<file path="config.mk">
export PLATFORM = ihp-sg13g2
export DESIGN_NAME = regfile_mp
export DESIGN_NICKNAME = d
export VERILOG_FILES = /design/src/rtl/regfile_mp.sv
export SDC_FILE = /design/constraint.sdc
export NUM_CORES = 2
export LEC_CHECK = 0
export BUFFER_PORTS_ARGS = -buffer_cell sg13g2_buf_2
export CORE_ASPECT_RATIO = 1.5
export CORE_MARGIN = 20
export CORE_UTILIZATION = 40
export DETAILED_ROUTE_END_ITERATION = 7
export HOLD_SLACK_MARGIN = 0.06
export SYNTH_ARGS = -nofsm -noshare
export SYNTH_HDL_FRONTEND = slang
export SYNTH_SLANG_ARGS = --single-unit
</file>
<file path="constraint.sdc">
create_clock -name clk -period 21.1 [get_ports clk]
set_input_delay 3.165 -clock clk [delete_from_list [all_inputs] [get_ports clk]]
set_output_delay 3.165 -clock clk [all_outputs]
set_load 0.02 [all_outputs]
</file>
<file path="src/rtl/regfile_mp.sv">
// Multi-port register file with registered reads, prioritised writes, hardwired x0 and a busy scoreboard.
// Define REGFILE_BYPASS_EN for write-first reads; the default build is read-first.
module regfile_mp #(
    parameter int DATA_W   = 32,
    parameter int ADDR_W   = 5,
    parameter int NUM_REGS = 32,
    parameter int NUM_RD   = 2,
    parameter int NUM_WR   = 2
) (
    input  logic                       clk,
    input  logic                       rst,
    input  logic [NUM_RD-1:0]          rd_en,
    input  logic [NUM_RD*ADDR_W-1:0]   rd_addr,
    output logic [NUM_RD*DATA_W-1:0]   rd_data,
    output logic [NUM_RD-1:0]          rd_busy,
    input  logic [NUM_WR-1:0]          wr_en,
    input  logic [NUM_WR*ADDR_W-1:0]   wr_addr,
    input  logic [NUM_WR*DATA_W-1:0]   wr_data,
    input  logic                       alloc_en,
    input  logic [ADDR_W-1:0]          alloc_addr
);

    logic [DATA_W-1:0] regs     [NUM_REGS];
    logic [DATA_W-1:0] regs_nxt [NUM_REGS];
    logic [NUM_REGS-1:0] busy;
    logic [NUM_REGS-1:0] busy_nxt;
    logic [DATA_W-1:0] rd_val   [NUM_RD];
    logic [NUM_RD-1:0] rd_busy_val;

    // x0 and out-of-range addresses are never writable or allocatable.
    function automatic logic writable(input logic [ADDR_W-1:0] a);
        return (a != '0) && (32'(a) < NUM_REGS);
    endfunction

    function automatic logic readable(input logic [ADDR_W-1:0] a);
        return 32'(a) < NUM_REGS;
    endfunction

    // Ascending port loop lets the higher write port win; alloc is applied last so it wins over write.
    always_comb begin
        regs_nxt = regs;
        busy_nxt = busy;
        for (int w = 0; w < NUM_WR; w++) begin
            if (wr_en[w] && writable(wr_addr[w*ADDR_W +: ADDR_W])) begin
                regs_nxt[wr_addr[w*ADDR_W +: ADDR_W]] = wr_data[w*DATA_W +: DATA_W];
                busy_nxt[wr_addr[w*ADDR_W +: ADDR_W]] = 1'b0;
            end
        end
        if (alloc_en && writable(alloc_addr)) begin
            busy_nxt[alloc_addr] = 1'b1;
        end
    end

    always_comb begin
        for (int p = 0; p < NUM_RD; p++) begin
            rd_val[p]      = '0;
            rd_busy_val[p] = 1'b0;
            if (readable(rd_addr[p*ADDR_W +: ADDR_W])) begin
                rd_val[p]      = regs[rd_addr[p*ADDR_W +: ADDR_W]];
                rd_busy_val[p] = busy[rd_addr[p*ADDR_W +: ADDR_W]];
            end
`ifdef REGFILE_BYPASS_EN
            for (int w = 0; w < NUM_WR; w++) begin
                if (wr_en[w] && writable(wr_addr[w*ADDR_W +: ADDR_W]) &&
                    (wr_addr[w*ADDR_W +: ADDR_W] == rd_addr[p*ADDR_W +: ADDR_W])) begin
                    rd_val[p] = wr_data[w*DATA_W +: DATA_W];
                end
            end
`endif
        end
    end

    always_ff @(posedge clk or posedge rst) begin
        if (rst) begin
            for (int i = 0; i < NUM_REGS; i++) begin
                regs[i] <= '0;
            end
            busy <= '0;
        end else begin
            regs <= regs_nxt;
            busy <= busy_nxt;
        end
    end

    always_ff @(posedge clk or posedge rst) begin
        if (rst) begin
            rd_data <= '0;
            rd_busy <= '0;
        end else begin
            for (int p = 0; p < NUM_RD; p++) begin
                if (rd_en[p]) begin
                    rd_data[p*DATA_W +: DATA_W] <= rd_val[p];
                    rd_busy[p]                  <= rd_busy_val[p];
                end
            end
        end
    end

endmodule
</file>
# Word level (Yosys, flattened, before mapping)

Cells that the tools add are included.

Flip-flop bits (word level): 1122
Bits of input ports: 96
Output and inout port bits: 66
Logic and storage cells: 98

Magnitude comparators: 14
Mux-type cells: 27
Bitwise gates (word level): 9
Reductions and logical operators: 11

Operator list:

| operator                                            | count |
|---|---|
| bitwise mux 1024 bit                                | 2 |
| 2-to-1 mux 1024 bit                                 | 2 |
| binary-select mux 32 bit (select 5 bit)             | 2 |
| demux 32 bit (select 5 bit)                         | 2 |
| 2-to-1 mux 32 bit                                   | 9 |
| bitwise AND 32 bit                                  | 2 |
| NOT 32 bit                                          | 2 |
| bitwise OR 32 bit                                   | 1 |
| < comparator 5 x 6 -> 1 bit, second input constant  | 5 |
| >= comparator 6 bit, second input constant          | 4 |
| NOT 5 -> 6 bit                                      | 4 |
| demux 1 bit (select 5 bit)                          | 3 |
| >= comparator 5 x 1 -> 1 bit, second input constant | 3 |
| nonzero test 5 bit                                  | 3 |
| < comparator 6 x 1 -> 1 bit, second input constant  | 2 |
| binary-select mux 1 bit (select 5 bit)              | 2 |
| logical AND 1 bit                                   | 8 |
| 2-to-1 mux 1 bit                                    | 5 |

# Logic depth before layout (Yosys ltp)

Depth after elaboration: 11
Depth in mapped cells: 10
Gate-level depth less buffers: 5

# Worst setup path after synthesis

OpenSTA, ideal clock, no wires.

Kind: input to register
Start point: input rd_addr[5]
End point: register rd_busy[1]
Setup time: 124 ps
Arrival: 3972 ps
Data required time: 20976 ps
Path slack: 17004 ps
Stages on the path: 8
Buffers on the path: 3
Cells stage by stage: buf_8 > buf_16 > buf_8 > mux4_1 > nor2b_1 > a21oi_2 > nor3_2 > or4_1

Cells in the longest elaborated chain, start to end: 2

RTL lines:

| what                                   | line | text |
|---|---|---|
| from (decl)                            | 13   | `input logic [NUM_RD*ADDR_W-1:0] rd_addr,` |
| binary-select mux 1 bit (select 5 bit) | 60   | `rd_busy_val[p] = busy[rd_addr[p*ADDR_W +: ADDR_W]];` |
| 2-to-1 mux 1 bit (implied by the code) | 60   |  |
| to (signal, indexed assignment)        | 93   | `rd_busy[p] <= rd_busy_val[p];` |
| to (decl)                              | 15   | `output logic [NUM_RD-1:0] rd_busy,` |

Every way passes these cells. The select of a mux whose other input is x is not followed.
A chain may end at the register's enable or synchronous reset.

# Worst setup path after layout

Start point: input rd_addr[0]
End point: register rd_data[6]

Cells in the longest elaborated chain, start to end: 4

RTL lines:

| what                                                  | line | text |
|---|---|---|
| NOT 5 -> 6 bit (implied by the code)                  | 59   | `rd_val[p] = regs[rd_addr[p*ADDR_W +: ADDR_W]];` |
| binary-select mux 32 bit (select 5 bit)               | 59   |  |
| 2-to-1 mux 32 bit (implied by the code) (2 in series) | 59   |  |
| to (signal, indexed assignment)                       | 92   | `rd_data[p*DATA_W +: DATA_W] <= rd_val[p];` |
| to (decl)                                             | 14   | `output logic [NUM_RD*DATA_W-1:0] rd_data,` |

Every way passes these cells. The select of a mux whose other input is x is not followed.

==> flow_metrics.tcl <==
set metrics [dict create \
    pwr-share-clk_pct 29.4 \
    ios 162 \
    synth.most_common_cell "dfrbpq_1" \
    worstPathRequired_ns 21.41 \
    fin_setup_tns_ns 0 \
    setup_viol_count_final 0 \
    cts_setup_buffers 0 \
    r2r_cells 5 \
    numCtsBuffers 186 \
    start_kind "primary input" \
    synth_area_per_cell_um2 18.42 \
    grt_max_degree 17 \
    grt_pass1_wl_um 637800 \
    clk_pin_slew_ns 0.03 \
    synth_ff_type "dfrbpq_1" \
    syn_inst 7827 \
    final_area_mm2 0.1442 \
    hold_path.class "reg -> reg" \
    gr-total-overflow 0 \
    powerDensity_mw_per_mm2 49.08 \
    die_width_um 530.2 \
    p_comb_share_pct 16.5 \
    drtAntennaViolNets 0 \
    min_to "rd_data[28]" \
    whs_path_depth 2 \
    synthTopCellsByCount "dfrbpq_1, and2_1, a21oi_2, o21ai_1, nand2_1" \
    vias 70550 \
    firstDrtPassIters 5 \
    synthSimpleGateAreaFrac_pct 16.60 \
    area_growth_pct 0.01148 \
    crit_type "in -> reg" \
    peakVddDrop_v 0.001437 \
    synth_comb_area_leader "compound AO/OA/AOI/OAI gates" \
    htreeDepth 5 \
    fin_crit_sh_pct 28.92 \
    viasPerCell 8.303 \
    cts.repair.resized 0 \
    nets 8579 \
    clock_sinks 1089 \
    grt_use_metal2_pct 34.32 \
    drc_errors 0 \
    period_needed_ns 6.103 \
    fmax_ghz 0.1639 \
    grt_pass1_vias 63610 \
    cp-startpoint "rd_addr[0]" \
    clk_latency_ns 0.45 \
    synth.distinct_cells 37 \
    wire_per_inst_um 55.96 \
    cp.arrival_ns 6.41 \
    relSlewSlack_pct 52.28 \
    synth_top_cell_area_share_pct 37.01 \
    synth_area_leader_cell "dfrbpq_1" \
    violations "max-fanout violations" \
    yosysSeqAreaShare_pct 37.01 \
    tap_cells 0 \
    track_usage_pct 14.39 \
    synth-seq-cells 1089 \
    drt_iter0_markers 7430 \
    leakage_nw 14220 \
    maxSlewViolCount 0 \
    core_area_mm2 0.3572 \
    die_h_um 775.2 \
    cp-end-kind "flop" \
    worst_slack_ns 15.00 \
    fin_worst_skew_ns 0.02676 \
    root_buffer "buf_16" \
    internal_power_mw 5.430 \
    r2r-end "rd_data[48]" \
    hold_viol 0 \
    gr-usage-metal3_pct 21.06 \
    cts_max_path_buffers 4 \
    initial_core_util_pct 40.36 \
    drt-total-wl_um 475500 \
    syn_nets 7923 \
    sw_frac_of_total_pct 23.06 \
    holdBufCountCts 0 \
    synth_compound_area_share_pct 17.79 \
    cap_viol_max_count 0 \
    yosys.area_share.xor_xnor_pct 0 \
    port_buffers 161 \
    placed_area_mm2 0.1352 \
    metal4_usage_pct 3.722 \
    dieArea_mm2 0.4110 \
    seqPwrFrac_pct 54.1 \
    hpwl_um 378300 \
    drive_gt1_share_pct 18.24 \
    ys_warn_count 1 \
    min_from "rd_data[28]" \
    drv_fanout 1 \
    switchingPower_mw 1.631 \
    globalplace.congestion 0.5747 \
    synth_mux_area_share_pct 14.66 \
    r2r-start "regs[48]" \
    rsz0062_at_grt "no" \
    r2r_slack_ns 19.64 \
    rows 193 \
    synth.cell_area_mm2 0.1442 \
    path_max_fanout 8 \
    status "finished with violations" \
    tightest_slew_ns 1.196 \
    dp_slack_ns 14.68 \
    antenna_found_initial 30 \
    synthTopCellsByArea "dfrbpq_1, mux4_1, a21oi_2" \
    cts_tree "done" \
    busiest_layer "Metal2" \
]
[layer usage]
metal / wire (um) / vias up
Metal1: - / 29850
Metal4: 67340 / 214
Metal5: 1856 / -
Metal3: 194600 / 5701
Metal2: 211700 / 34790
[power by group through the flow]
stage,sequential (mW),clock [mW],combinational [mW]
3_5_place_dp,3.83,0,1.14
6_report,3.83,2.08,1.17
3_3_place_gp,3.82,0,1.11
2_1_floorplan,3.79,0,0.913
5_1_grt,3.86,2.12,1.24
4_1_cts,3.81,2.04,1.14
[registers in the layout, summed over array words and instances (netlist names)]
register,cells
regs,992
busy,31
rd_busy,2
rd_data,64
[cells in the final DEF (no fill, tap or decap), drive strengths merged]
cell | Yosys | final
a221oi | 63 | 63
nor3 | 60 | 60
antennanp | 0 | 5
mux4 | 415 | 415
or3 | 3 | 3
nand3b | 13 | 13
nor2b | 189 | 189
inv | 34 | 35
nand2 | 802 | 802
nand4 | 21 | 21
buf | 1005 | 1669
a21o | 1 | 1
a22oi | 54 | 54
or2 | 12 | 12
o21ai | 693 | 693
dfrbpq | 1089 | 1089
nand2b | 51 | 51
and2 | 886 | 886
or4 | 3 | 3
nor2 | 550 | 550
nor4 | 26 | 26
a21oi | 1441 | 1441
nand3 | 123 | 123
mux2 | 293 | 293
[worst max-delay path, cell delays in order]
cell	delay, ns
buf_2	0.14
buf_1	0.27
buf_1	0.36
buf_1	0.38
buf_1	0.37
buf_1	0.35
buf_1	0.30
buf_1	0.33
mux4_1	0.32
mux2_1	0.13
mux2_1	0.12
nand2_1	0.05
nand3_1	0.10
[how the worst max path moves through the flow]
| stage | to | slack, ns | cells after the start |
|---|---|---|---|
| 6_report | rd_data[6] | 15.00 | 13 |
| 5_1_grt | rd_data[6] | 15.13 | 13 |
| 4_1_cts | rd_data[6] | 15.26 | 13 |
| 3_5_place_dp | rd_busy[1] | 14.68 | 13 |
| 3_3_place_gp | rd_busy[1] | 14.69 | 13 |
| 2_1_floorplan | busy[10] | 8.59 | 1 |
[cell families (layout without fill, tap and decap cells)]
| family | count (synthesis) | after routing |
|---|---|---|
| and+or+nand+nor | 2739 | 2739 |
| DFF | 1089 | 1089 |
| AOI/OAI and AO/OA | 2252 | 2252 |
| muxes | 708 | 708 |
| other | 0 | 5 |
| buffers and inverters | 1039 | 1704 |
[area by class of cell]
type	instances	area (um2)
timing repair buffer	1473	10980
antenna	5	27.22
multi-input combinational	5699	70710
sequential	1089	53350
fill	21640	213000
clock inverter	1	5.443
clock buffer	196	8891
inverter	34	203.2
[per-stage QoR]
step	power (mW)	hold slack (ns)	cells	utilization [%]
6_report	7.075	0.2979	8497	40.36
5_1_grt	7.218	0.3115	8497	40.36
4_1_cts	7.000	0.3002	8492	40.35
3_5_place_dp	4.970	0.2905	8295	37.86
3_3_place_gp	4.929	0.2946	8295	37.86
2_1_floorplan	4.700	0.2721	7827	-
Note: power is estimated with default switching activity, not from simulation.
